$ cat src/rtl/npu_network_defines.sv
// Shared mesh-network types: flit layout, flit kinds, output port encoding.
package npu_network_defines;

    localparam int TOT_X_NODE_W = 2;
    localparam int TOT_Y_NODE_W = 2;
    localparam int PAYLOAD_W    = 16;
    localparam int PORT_NUM_W   = 3;

    typedef enum logic [1:0] {HEADER, BODY, TAIL, HT} flit_type_t;

    typedef enum logic [PORT_NUM_W-1:0] {LOCAL, EAST, WEST, NORTH, SOUTH} port_t;

    typedef struct packed {
        logic [TOT_X_NODE_W-1:0] x;
        logic [TOT_Y_NODE_W-1:0] y;
    } coord_t;

    typedef struct packed {
        flit_type_t           flit_type;
        coord_t               destination;
        logic [PAYLOAD_W-1:0] payload;
    } flit_t;

endpackage

$ cat src/rtl/routing_xy.sv
// Dimension-ordered XY routing: resolve X first, then Y (y grows southwards).
module routing_xy
    import npu_network_defines::*;
#(
    parameter int MY_X_ADDR = 0,
    parameter int MY_Y_ADDR = 0
) (
    input  logic [TOT_X_NODE_W-1:0] dest_x,
    input  logic [TOT_Y_NODE_W-1:0] dest_y,
    output port_t                   port
);

    localparam logic [TOT_X_NODE_W-1:0] MY_X = TOT_X_NODE_W'(MY_X_ADDR);
    localparam logic [TOT_Y_NODE_W-1:0] MY_Y = TOT_Y_NODE_W'(MY_Y_ADDR);

    // NOTE: default assignment first so every path drives port and no latch is inferred.
    always_comb begin
        port = LOCAL;
        if (dest_x > MY_X)      port = EAST;
        else if (dest_x < MY_X) port = WEST;
        else if (dest_y > MY_Y) port = SOUTH;
        else if (dest_y < MY_Y) port = NORTH;
    end

endmodule

$ cat src/rtl/sync_fifo_flit.sv
// Single-clock flit FIFO; a write on a full FIFO is accepted only alongside a pop.
module sync_fifo_flit
    import npu_network_defines::*;
#(
    parameter int DEPTH = 8
) (
    input  logic                     clk,
    input  logic                     reset,
    input  logic                     push,
    input  flit_t                    data_in,
    input  logic                     pop,
    output flit_t                    data_out,
    output logic                     full,
    output logic                     empty,
    output logic [$clog2(DEPTH):0]   occupancy
);

    localparam int AW = $clog2(DEPTH);

    flit_t          mem [DEPTH];
    logic [AW-1:0]  wr_ptr;
    logic [AW-1:0]  rd_ptr;
    logic [AW:0]    count;
    logic           push_ok;
    logic           pop_ok;

    assign empty     = (count == '0);
    assign full      = (count == (AW+1)'(DEPTH));
    assign occupancy = count;
    assign pop_ok    = pop && !empty;
    assign push_ok   = push && (!full || pop_ok);
    assign data_out  = mem[rd_ptr];

    // NOTE: storage is not reset; the pointers alone define which entries are valid.
    always_ff @(posedge clk) begin
        if (push_ok) mem[wr_ptr] <= data_in;
    end

    // NOTE: sequential state uses non-blocking assignments so all registers update together.
    always_ff @(posedge clk) begin
        if (reset) begin
            wr_ptr <= '0;
            rd_ptr <= '0;
            count  <= '0;
        end else begin
            if (push_ok) wr_ptr <= wr_ptr + 1'b1;
            if (pop_ok)  rd_ptr <= rd_ptr + 1'b1;
            count <= count + (AW+1)'(push_ok) - (AW+1)'(pop_ok);
        end
    end

endmodule

$ cat src/rtl/router_input_unit.sv
// Single-VC router input port: flit buffer, on/off back-pressure, per-packet
// route latch and switch-allocator request interface.
module router_input_unit
    import npu_network_defines::*;
#(
    parameter int MY_X_ADDR  = 0,
    parameter int MY_Y_ADDR  = 0,
    parameter int FIFO_DEPTH = 8,
    parameter int ON_OFF_LAT = 2
) (
    input  logic  clk,
    input  logic  reset,
    input  logic  flit_in_valid,
    input  flit_t flit_in,
    output logic  on_off_out,
    output logic  sa_request,
    output port_t sa_port,
    output flit_t flit_out,
    input  logic  sa_grant,
    output logic  proto_error
);

    localparam int OCC_W = $clog2(FIFO_DEPTH) + 1;
    localparam logic [OCC_W-1:0] ON_THRESH = OCC_W'(FIFO_DEPTH - ON_OFF_LAT);

    typedef enum logic {IDLE, ROUTED} state_t;

    state_t           state;
    logic             first_pending;
    flit_t            head;
    logic             full;
    logic             empty;
    logic [OCC_W-1:0] occ;
    logic [OCC_W-1:0] occ_next;
    port_t            route;
    logic             head_is_start;
    logic             head_is_end;
    logic             pop;
    logic             push_ok;

    sync_fifo_flit #(.DEPTH(FIFO_DEPTH)) u_fifo (
        .clk       (clk),
        .reset     (reset),
        .push      (flit_in_valid),
        .data_in   (flit_in),
        .pop       (pop),
        .data_out  (head),
        .full      (full),
        .empty     (empty),
        .occupancy (occ)
    );

    routing_xy #(.MY_X_ADDR(MY_X_ADDR), .MY_Y_ADDR(MY_Y_ADDR)) u_routing (
        .dest_x (head.destination.x),
        .dest_y (head.destination.y),
        .port   (route)
    );

    assign head_is_start = (head.flit_type == HEADER) || (head.flit_type == HT);
    assign head_is_end   = (head.flit_type == TAIL)   || (head.flit_type == HT);
    assign sa_request    = (state == ROUTED) && !empty;
    assign flit_out      = head;

    // Stray BODY/TAIL at the head while idle is discarded without a request.
    assign pop      = ((state == IDLE) && !empty && !head_is_start) || (sa_request && sa_grant);
    assign push_ok  = flit_in_valid && (!full || pop);
    assign occ_next = occ + OCC_W'(push_ok) - OCC_W'(pop);

    always_ff @(posedge clk) begin
        if (reset) begin
            state         <= IDLE;
            first_pending <= 1'b0;
            sa_port       <= LOCAL;
            on_off_out    <= 1'b0;
            proto_error   <= 1'b0;
        end else begin
            on_off_out <= (occ_next >= ON_THRESH);
            if (flit_in_valid && full && !pop) proto_error <= 1'b1;
            case (state)
                IDLE: begin
                    if (!empty) begin
                        if (head_is_start) begin
                            sa_port       <= route;
                            first_pending <= 1'b1;
                            state         <= ROUTED;
                        end else begin
                            proto_error <= 1'b1;
                        end
                    end
                end
                ROUTED: begin
                    // A new header after the routed one means a missing tail; keep the route.
                    if (!empty && head_is_start && !first_pending) proto_error <= 1'b1;
                    if (pop) begin
                        first_pending <= 1'b0;
                        if (head_is_end) state <= IDLE;
                    end
                end
                default: state <= IDLE;
            endcase
        end
    end

endmodule

$ cat config.mk
export PLATFORM = ihp-sg13g2
export DESIGN_NAME = router_input_unit
export DESIGN_NICKNAME = d
export VERILOG_FILES = /design/src/rtl/npu_network_defines.sv /design/src/rtl/routing_xy.sv /design/src/rtl/sync_fifo_flit.sv /design/src/rtl/router_input_unit.sv
export SDC_FILE = /design/constraint.sdc
export NUM_CORES = 1
export LEC_CHECK = 0
export BUFFER_PORTS_ARGS = -buffer_cell sg13g2_buf_4
export CELL_PAD_IN_SITES_DETAIL_PLACEMENT = 0
export CELL_PAD_IN_SITES_GLOBAL_PLACEMENT = 2
export CORE_ASPECT_RATIO = 0.75
export CORE_MARGIN = 24
export CORE_UTILIZATION = 42
export CTS_BUF_LIST = sg13g2_buf_16
export DETAILED_ROUTE_END_ITERATION = 10
export HOLD_SLACK_MARGIN = 0.05
export PLACE_DENSITY_LB_ADDON = 0.1
export SETUP_SLACK_MARGIN = 0.05
export SKIP_LAST_GASP = 1
export SYNTH_ARGS = -nofsm -noshare
export SYNTH_HDL_FRONTEND = slang
export SYNTH_SLANG_ARGS = --single-unit
$ cat constraint.sdc
create_clock -name clk -period 2 [get_ports clk]
set_input_delay 0.2 -clock clk [delete_from_list [all_inputs] [get_ports clk]]
set_output_delay 0.2 -clock clk [all_outputs]
set_load 0.02 [all_outputs]
==> results of run 1 <==
## cell families (layout without fill, tap and decap cells)
kind of cell	Yosys count	after routing
mux	247	247
flops	195	195
simple gates	67	67
buf+inv	65	157
compound gates	23	23
xor+xnor	4	4
other cells	2	196
## worst max-delay path, stage by stage, from the launching register on
cell,delay (ns)
dfrbpq_1,0.31
mux4_1,0.29
mux2_2,0.16
xor2_1,0.16
a21oi_2,0.19
nand2b_1,0.23
buf_2,0.21
mux2_1,0.16
## flip-flops by register name, indices dropped and copies added (netlist names), named ones only
name	flops
u_fifo.mem	176
u_fifo.occupancy	4
u_fifo.rd_ptr	3
u_fifo.wr_ptr	3
sa_port	2
first_pending	1
on_off_out	1
proto_error	1
state	1
## power groups by stage
stage          Clock [mW]  Sequential (mW)  Combinational, mW
4_1_cts              4.98             7.82               3.40
3_5_place_dp            0             7.85               3.36
5_1_grt              5.13             7.92               3.63
2_1_floorplan           0             7.61               2.58
3_3_place_gp            0             7.83               3.35
6_report             4.92             7.80               3.33
## cell type report
type / count / area share
clock buffers: 49 / 0.1070
multi-input cells: 341 / 0.3014
clock inverters: 3 / 0.0007862
flip-flops and latches: 195 / 0.4599
tie cells: 196 / 0.06849
inverters: 2 / 0.0005242
repair buffers: 103 / 0.06185
## per-layer routing
| layer | vias to the layer above | wire length (µm) |
|---|---|---|
| Metal1 | 2763 | - |
| Metal2 | 2239 | 13860 |
| Metal3 | 6 | 13090 |
| Metal4 | 0 | 51 |
| Metal5 | - | 0 |
## through the flow
stage	util	setup slack (ns)	hold slack (ns)	total power, mW
finish	0.5443	0.1663	0.1331	16.05
global route	0.5443	0.05187	0.09693	16.68
CTS	0.5438	0.06256	0.1006	16.20
detailed placement	0.4844	0.06140	0.2908	11.22
global placement	0.4844	0.07174	0.2832	11.17
floorplan	-	0.3249	0.2785	10.19
## placed cells by master, fill, tap and decap left out
cell,count
mux2_1,201
dfrbpq_1,195
tiehi,195
buf_4,57
buf_16,49
mux4_1,44
buf_1,22
nor2_1,19
buf_2,18
a21oi_1,12
nand2_1,10
nor2b_1,7
nor2_2,6
inv_1,5
nand2b_1,5
buf_8,5
or2_1,4
nor3_1,4
nand3_1,4
and2_1,3
a21o_1,3
mux2_2,2
xor2_1,2
a21oi_2,2
a22oi_1,2
a221oi_1,2
xnor2_1,2
o21ai_1,2
nor4_2,1
or4_1,1
nand2b_2,1
nand4_1,1
nor4_1,1
tielo,1
dlygate4sd3_1,1
## how the worst max path moves through the flow
stage | from | endpoint | cells past startpoint
finish | flop | u_fifo.mem[1][8]$_DFFE_PP_ | 7
global route | flop | u_fifo.mem[5][1]$_DFFE_PP_ | 7
CTS | flop | flit_out[6] | 5
detailed placement | flop | flit_out[6] | 5
global placement | flop | flit_out[6] | 5
floorplan | flop | u_fifo.mem[3][0]$_DFFE_PP_ | 8
## what timing repair did
action | in CTS | in global routing
hold endpoints to repair | 4 | 0
setup endpoints to repair | 16 | 20
hold buffers | 1 | 0
gates resized for setup | 7 | 4
==> qor.csv, run 1 <==
stage;metric;value;unit
status;outcome;complete, but fails checks;
status;violations;fanout limit;
cells_and_area;fillers;1894;
route;drtPass1Iterations;4;
synth;synth_simple_gate_area_frac;0.03536;
cells_and_area;fin_area;20770;µm²
cells_and_area;register_area;9553;µm²
die;core-area;38160;µm²
synth;synth_common_cells;mux2_1 (201), dfrbpq_1 (195), mux4_1 (44);
pwr;p_seq_frac;0.486;
synth;synth_area_leaders;dfrbpq_1 (57%), mux2_1 (22%), mux4_1 (10%);
synth;synth_compound_area_frac;0.01473;
sta;period_share;0.9168;
clocking;clockRootBuffer;buf_16;
synth;synth.distinct_cells;33;
global_routing;use_metal3;0.1070;
route;first_iter_violations;120;
place;post-place-cells;836;
synth;syn_avg_cell_area;27.57;µm²
clocking;postCtsSetupRepairBufs;0;
sta;worst_clock_skew;0.004430;ns
global_routing;use_metal2;0.1323;
die;num_tap_cells;0;
sta;tightest_slew;0.2709;ns
die;start_util;0.4357;
die;dieArea;61190;µm²
setup_path;timing.rr.end;u_fifo.mem[1][8]$_DFFE_PP_;
route;wl_per_cell;30.37;µm
clocking;cts.path.max_buffers;3;
sta;fmax;545.4;MHz
global_routing;grt_pass1_vias;5743;
route;ant_nets;0;
sta;fin_crit;1.834;ns
sta;setup_viol;0;
pwr;leakage;1262;nW
global_routing;track_usage;0.05926;
worst_hold_path;hp-start;flit_in[12];
cells_and_area;instances_no_fill;889;
sta;relSlewSlack;0.8920;
pwr;pwr-share-comb;0.207;
setup_path;worstSetupStartpointType;flop;
cells_and_area;syn_to_final_growth;24.93;%
worst_hold_path;min_to;u_fifo.mem[5][12]$_DFFE_PP_;
global_routing;grt_max_degree;17;
route;via_count;5008;
setup_path;critPathRequiredTime;2.17;ns
synth;muxShareOfSynthArea;0.3226;
die;ios;54;
die;die_w;277.7;µm
clocking;ctsHtreeMaxLevel;5;
clocking;clk_pin_slew;0.02;ns
synth;yosys.area.top_type;dfrbpq_1;
global_routing;antenna_found_initial;0;
setup_path;worstPathMaxFanout;7;
cells_and_area;drive_gt1_frac;0.1586;
synth;synth_area;16630;µm²
setup_path;ff2ff_path_depth;7;
synth;synth_xor_area_frac;0.003492;
sta;drv_slew;0;
clocking;clock_latency;0.29;ns
pwr;cellPowerDensity;772.6;nW/µm²
synth;synth_top_area_share;0.5746;
cells_and_area;n_antenna_cell;0;
job;cap_violations;0;
route;wl;27000;µm
synth;yosysMostFrequentCell;mux2_1;
global_routing;grt_pass1_wl;41480;µm
sta;final-hold-violation-count;0;
worst_hold_path;hold_depth;2;
place;place_congestion;0.4771;
worst_hold_path;hold_class;in -> reg;
pwr;switching_share;0.2012;
cells_and_area;nets;914;
setup_path;critPathCaptureType;flop;
synth;synthFlopType;dfrbpq_1;
place;placed_cell_area;18480;µm²
route;via_per_inst;5.633;
synth;synth_comb_area_leader;multiplexers;
synth;yosys_warnings;1;
setup_path;reg2reg_setup_slack;0.17;ns
synth;synth_cells;603;
die;rows;44;
sta;rsz0062_at_grt;no;
cells_and_area;multi_input_area;6260;µm²
synth;synth.yosys.seq_area_share;0.5746;
die;die_h;220.3;µm
place;place_hpwl;19850;µm
global_routing;top_usage_layer;Metal2;
clocking;cts.sinks;195;
sta;drv_fanout;1;
setup_path;critPathArrivalTime;2.00;ns
pwr;irDropWorstVdd;5.335;mV
clocking;cts_tree;done;
pwr;p_sw;3.228;mW
route;drcViolationCount;0;
clocking;cts_buffers;49;
global_routing;gr-usage-metal4;0;
global_routing;overflow;0;
pwr;internal_power;12.82;mW
setup_path;path_class;reg -> reg;
place;portBuffers;52;
sta;setup_tns;0;ns
synth;yosys_register_bits;195;
pwr;clkPwrFrac;0.307;
Note: power is estimated with default switching activity, not from simulation.
==> run 2: changes to the inputs <==
--- a/config.mk
+++ b/config.mk
@@ -10,7 +10,7 @@
 export CELL_PAD_IN_SITES_GLOBAL_PLACEMENT = 2
 export CORE_ASPECT_RATIO = 0.75
 export CORE_MARGIN = 24
-export CORE_UTILIZATION = 42
+export CORE_UTILIZATION = 26
 export CTS_BUF_LIST = sg13g2_buf_16
 export DETAILED_ROUTE_END_ITERATION = 10
 export HOLD_SLACK_MARGIN = 0.05
==> qor.csv, run 2 (synthesized netlist as in run 1, its figures left out) <==
stage;metric;value;unit;change
pwr;leakage;2782;nW;+120%
setup_path;critPathRequiredTime;1.80;ns;-0.37 ns
cells_and_area;regMostFlops;u_fifo.mem;;
place;dp_slack;0.02593;ns;-0.03548 ns
setup_path;crit_buf_inv;3;;+2
place;post-place-cells;840;;+0.48%
setup_path;path_class;reg -> out;;
sta;worst_clock_skew;0.008720;ns;+0.004290 ns
status;outcome;complete, but fails checks;;
sta;fin_crit;1.781;ns;-0.05275 ns
cells_and_area;syn_to_final_growth;26.05;%;
place;place_congestion;0.4691;;-1.7%
cells_and_area;fin_area;20960;µm²;+0.90%
cells_and_area;multi_input_area;6254;µm²;about the same
pwr;cellPowerDensity;775.6;nW/µm²;+0.38%
clocking;clock_latency;0.30;ns;about the same
setup_path;cp_cell_sequence;buf_2, buf_1, mux4_1, mux2_1, buf_4;;
die;ios;54;;unchanged
global_routing;overflow;0;;unchanged
route;wl_per_cell;35.53;µm;+17%
die;start_util;0.2644;;-0.1713
global_routing;track_usage;0.04672;;-0.01254
sta;setup_tns;0;ns;unchanged
setup_path;reg2reg_setup_slack;0.23;ns;+0.06 ns
cells_and_area;n_antenna_cell;0;;unchanged
sta;drv_fanout;1;;unchanged
sta;drv_slew;0;;unchanged
route;first_iter_violations;168;;+40%
global_routing;grt_pass1_vias;5854;;+1.9%
pwr;irDropWorstVdd;7.943;mV;+49%
status;violations;fanout limit;;
clocking;clk_pin_slew;0.02;ns;about the same
worst_hold_path;hold_class;in -> reg;;
global_routing;grt_pass1_wl;47170;µm;+14%
cells_and_area;instances_no_fill;893;;+0.45%
cells_and_area;layout_common_cells;mux2_1 (201), tiehi (195), dfrbpq_1 (193);;
clocking;cts_tree;done;;
setup_path;cpLargestDelayFamily;buffers and inverters;;
global_routing;gr-usage-metal4;0;;unchanged
route;via_per_inst;5.654;;+0.37%
sta;final-hold-violation-count;0;;unchanged
place;placed_cell_area;18670;µm²;+1.0%
setup_path;worstSetupStartpointType;flop;;
place;place_hpwl;23130;µm;+16%
cells_and_area;final_common_cell;mux2_1;;
cells_and_area;nets;918;;+0.44%
sta;setup_viol;0;;unchanged
clocking;cts_buffers;49;;unchanged
route;ant_nets;0;;unchanged
sta;tightest_slew;0.3324;ns;+0.06153 ns
route;drcViolationCount;0;;unchanged
global_routing;antenna_found_initial;0;;unchanged
clocking;cts.sinks;195;;unchanged
die;core-area;62880;µm²;+65%
global_routing;use_metal3;0.08345;;-0.02354
setup_path;worstPathMaxFanout;8;;+1
die;die_h;267.0;µm;+21%
die;dieArea;90780;µm²;+48%
setup_path;critPathMaxStageDelay;0.32;ns;about the same
global_routing;use_metal2;0.1052;;-0.02704
cells_and_area;fillers;3890;;+110%
sta;whs;0.1268;ns;-0.006367 ns
route;drtPass1Iterations;4;;unchanged
route;via_count;5049;;+0.82%
setup_path;critPathCaptureType;output port;;
route;wl;31720;µm;+17%
sta;rsz0062_at_grt;yes;;
cells_and_area;drive_gt1_frac;0.1691;;+0.01049
cells_and_area;largest_reg_flops;176;;unchanged
job;cap_violations;0;;unchanged
clocking;cts.path.max_buffers;3;;unchanged
clocking;ctsHtreeMaxLevel;5;;unchanged
place;portBuffers;52;;unchanged
sta;fmax;561.5;MHz;+3.0%
sta;worst_slack;0.2191;ns;+0.05275 ns
setup_path;crit_slowest_cell;dfrbpq_1;;
clocking;clockRootBuffer;buf_16;;
cells_and_area;register_area;9556;µm²;about the same
global_routing;top_usage_layer;Metal2;;
setup_path;critPathArrivalTime;1.58;ns;-0.42 ns
die;num_tap_cells;0;;unchanged
sta;relSlewSlack;0.8674;;-0.02454
sta;period_share;0.8905;;-0.02638
die;rows;57;;+30%
global_routing;grt_max_degree;17;;unchanged
die;die_w;340.0;µm;+22%
## run 2: cell types whose count changed in the layout (fill, tap and decap cells not counted), sizes merged
cell / before / now
buf: 151 / 155
## run 2: report_power, final
part           switching (mW)  internal [mW]
clock network            1.43           3.55
registers               0.521           7.28
logic                    1.43           2.03
total                    3.38           12.9
## run 2: timing repair
item / CTS / global route
endpoints found under the hold margin: 5 / 0
setup buffers: 0 / 0
endpoints found under the setup margin: 14 / 20
gates resized for setup: 9 / 3
hold buffers: 1 / 0
## run 2: final timing paths
path	start	depth (start not counted)	end
worst max-delay path	flop	5	flit_out[0]
worst max register to register	flop	8	u_fifo.mem[1][5]$_DFFE_PP_
worst min-delay path	flit_in[7]	2	u_fifo.mem[1][7]$_DFFE_PP_
worst min register to register	first_pending$_SDFFE_PP0P_	2	first_pending$_SDFFE_PP0P_
## run 2: stage by stage
| step | power [mW] | util |
|---|---|---|
| global route | 16.98 | 0.3333 |
| detailed placement | 11.40 | 0.2969 |
| floorplan | 10.19 | - |
| global placement | 11.36 | 0.2969 |
| finish | 16.25 | 0.3333 |
| CTS | 16.46 | 0.3332 |
## run 2: cell type report
cell class	instances	share of cell area
multi-input combinational	341	0.2984
clock inverter	3	0.0007792
timing repair buffer	107	0.07030
tie	196	0.06788
clock buffer	49	0.1061
inverter	2	0.0005195
sequential	195	0.4560
## run 2: routing by layer
| layer | wire length (µm) | share of wire |
|---|---|---|
| Metal5 | 0 | 0 |
| Metal4 | 39 | 0.0012 |
| Metal3 | 15320 | 0.48 |
| Metal2 | 16370 | 0.52 |
==> run 3: changes to the inputs <==
--- a/config.mk
+++ b/config.mk
@@ -13,6 +13,7 @@
 export CORE_UTILIZATION = 26
 export CTS_BUF_LIST = sg13g2_buf_16
 export DETAILED_ROUTE_END_ITERATION = 10
+export GPL_TIMING_DRIVEN = 0
 export HOLD_SLACK_MARGIN = 0.05
 export PLACE_DENSITY_LB_ADDON = 0.1
 export SETUP_SLACK_MARGIN = 0.05
==> qor.csv, run 3 (synthesized netlist as in run 1, its figures left out) <==
stage;metric;value;unit;change
global_routing;antenna_found_initial;0;;unchanged
die;dieArea;90780;µm²;unchanged
worst_hold_path;hp-start;reset;;
pwr;cellPowerDensity;768.9;nW/µm²;-0.86%
die;num_tap_cells;0;;unchanged
sta;setup_tns;0;ns;unchanged
route;drtPass1Iterations;4;;unchanged
sta;rsz0062_at_grt;yes;;
clocking;clock_latency;0.29;ns;about the same
route;first_iter_violations;154;;-8.3%
global_routing;use_metal3;0.09048;;+0.007034
clocking;clockRootBuffer;buf_16;;
sta;drv_slew;0;;unchanged
cells_and_area;n_antenna_cell;0;;unchanged
route;wl_per_cell;36.53;µm;+2.8%
die;die_w;340.0;µm;unchanged
cells_and_area;final_common_cell;mux2_1;;
setup_path;timing.rr.end;u_fifo.mem[7][15]$_DFFE_PP_;;
sta;tightest_slew;0.1983;ns;-0.1341 ns
setup_path;critPathRequiredTime;1.80;ns;about the same
cells_and_area;nets;952;;+3.7%
worst_hold_path;min_to;u_fifo.occupancy[3]$_SDFF_PP0_;;
global_routing;grt_pass1_vias;6068;;+3.7%
sta;worst_slack;0.1533;ns;-0.06583 ns
die;ios;54;;unchanged
worst_hold_path;hold_class;in -> reg;;
cells_and_area;final_util;0.3417;;+0.008425
clocking;cts_buffers;49;;unchanged
setup_path;reg2reg_setup_slack;0.17;ns;-0.06 ns
cells_and_area;largest_reg_flops;176;;unchanged
die;die_h;267.0;µm;unchanged
sta;setup_viol;0;;unchanged
route;via_count;5280;;+4.6%
clocking;cts.path.max_buffers;3;;unchanged
pwr;pwr-share-comb;0.228;;+0.015
pwr;leakage;2766;nW;-0.57%
global_routing;overflow;0;;unchanged
setup_path;worstSetupStartpointType;flop;;
sta;drv_fanout;1;;unchanged
global_routing;track_usage;0.04915;;+0.002430
die;core-area;62880;µm²;unchanged
sta;final-hold-violation-count;0;;unchanged
pwr;internal_power;13.06;mW;+1.5%
worst_hold_path;hold_depth;3;;+1
place;place_congestion;0.4669;;-0.47%
pwr;clkPwrFrac;0.301;;-0.006
pwr;switching_share;0.2093;;+0.001106
cells_and_area;regMostFlops;u_fifo.mem;;
global_routing;gr-usage-metal4;0;;unchanged
route;ant_nets;0;;unchanged
setup_path;critPathMaxStageDelay;0.25;ns;-0.07 ns
pwr;p_seq_frac;0.470;;-0.010
sta;fmax;541.5;MHz;-3.6%
global_routing;top_usage_layer;Metal2;;
clocking;cts.sinks;195;;unchanged
setup_path;cp_cell_sequence;buf_16, buf_2, buf_8, buf_4, buf_8, mux4_1, mux2_1, buf_4;;
route;drcViolationCount;0;;unchanged
setup_path;critPathArrivalTime;1.65;ns;+0.07 ns
place;portBuffers;30;;-42%
sta;worst_clock_skew;0.003894;ns;-0.004827 ns
sta;relSlewSlack;0.9209;;+0.05349
place;dp_slack;-0.4687;ns;-0.4946 ns
status;violations;fanout limit;;
clocking;cts_tree;done;;
clocking;ctsHtreeMaxLevel;5;;unchanged
global_routing;grt_pass1_wl;49560;µm;+5.1%
global_routing;use_metal2;0.1073;;+0.002084
pwr;p_sw;3.458;mW;+2.2%
cells_and_area;layout_common_cells;mux2_1 (201), tiehi (195), dfrbpq_1 (194);;
die;start_util;0.2644;;unchanged
cells_and_area;drive_gt1_frac;0.1629;;-0.006202
sta;fin_crit;1.847;ns;+0.06583 ns
cells_and_area;syn_to_final_growth;29.24;%;
status;outcome;complete, but fails checks;;
place;place_hpwl;25310;µm;+9.4%
die;rows;57;;unchanged
setup_path;ff2ff_path_depth;13;;+5
global_routing;grt_max_degree;17;;unchanged
route;wl;33860;µm;+6.7%
setup_path;critPathCaptureType;output port;;
job;cap_violations;0;;unchanged
sta;period_share;0.9234;;+0.03291
setup_path;worstPathMaxFanout;8;;unchanged
pwr;irDropWorstVdd;12.82;mV;+61%
route;via_per_inst;5.696;;+0.74%
setup_path;path_class;reg -> out;;
clocking;clk_pin_slew;0.02;ns;about the same
setup_path;crit_slowest_cell;mux4_1;;
## run 3: cell types whose count changed in the layout (fill, tap and decap cells not counted), moves of 3 or more
cell    change
buf_1      +34
buf_16      +3
buf_2       -4
buf_4      -17
buf_8      +19
## run 3: power groups by stage
stage / sequential (mW) / combinational [mW] / clock [mW]
floorplan: 7.61 / 2.58 / 0
CTS: 7.78 / 3.77 / 5.05
global route: 7.87 / 4.14 / 5.23
global placement: 7.72 / 3.61 / 0
finish: 7.77 / 3.77 / 4.98
detailed placement: 7.81 / 3.67 / 0
## run 3: what timing repair did
| item | 4_1_cts | 5_1_grt |
|---|---|---|
| pin swaps | 10 | 2 |
| setup endpoints to repair | 163 | 146 |
| gates resized for setup | 54 | 24 |
| setup buffers | 16 | 4 |
| hold buffers | 0 | 0 |
## run 3: area by class of cell
cell class	instances	area (µm²)
fillers	3837	41390
flip-flops and latches	195	9555
multi-input cells	341	6254
clock buffers	49	2223
tie cells	196	1422
repair buffers	79	1190
plain buffers	62	814.7
clock inverters	3	16.33
inverters	2	10.89
## run 3: critical path: cells and delay by family (launching register included)
family	cells	cell delay (ns)
buffers and inverters	6	0.73
muxes	2	0.41
DFF	1	0.21
## run 3: metal layers
metal	share of wire	vias up	wire, µm
Metal1	-	2835	-
Metal2	0.50	2420	16920
Metal3	0.50	23	16840
Metal4	0.0026	2	89
Metal5	0.000089	-	3
## run 3: worst max path at each step
stage | slack (ns) | end | start
finish | 0.15 | flit_out[12] | flop
global route | 0.01 | flit_out[12] | flop
CTS | -0.06 | flit_out[12] | flop
detailed placement | -0.47 | flit_out[12] | flop
global placement | -0.26 | flit_out[12] | flop
floorplan | 0.32 | u_fifo.mem[3][0]$_DFFE_PP_ | flop
## run 3: stage by stage
step / instances / hold slack, ns / total power, mW / cell area [µm²]
detailed placement: 856 / 0.3024 / 11.48 / 18680
global route: 927 / 0.1281 / 17.24 / 21490
CTS: 923 / 0.1207 / 16.61 / 21290
finish: 927 / 0.1564 / 16.52 / 21490
global placement: 827 / 0.2945 / 11.33 / 18470
floorplan: 797 / 0.2785 / 10.19 / 18030
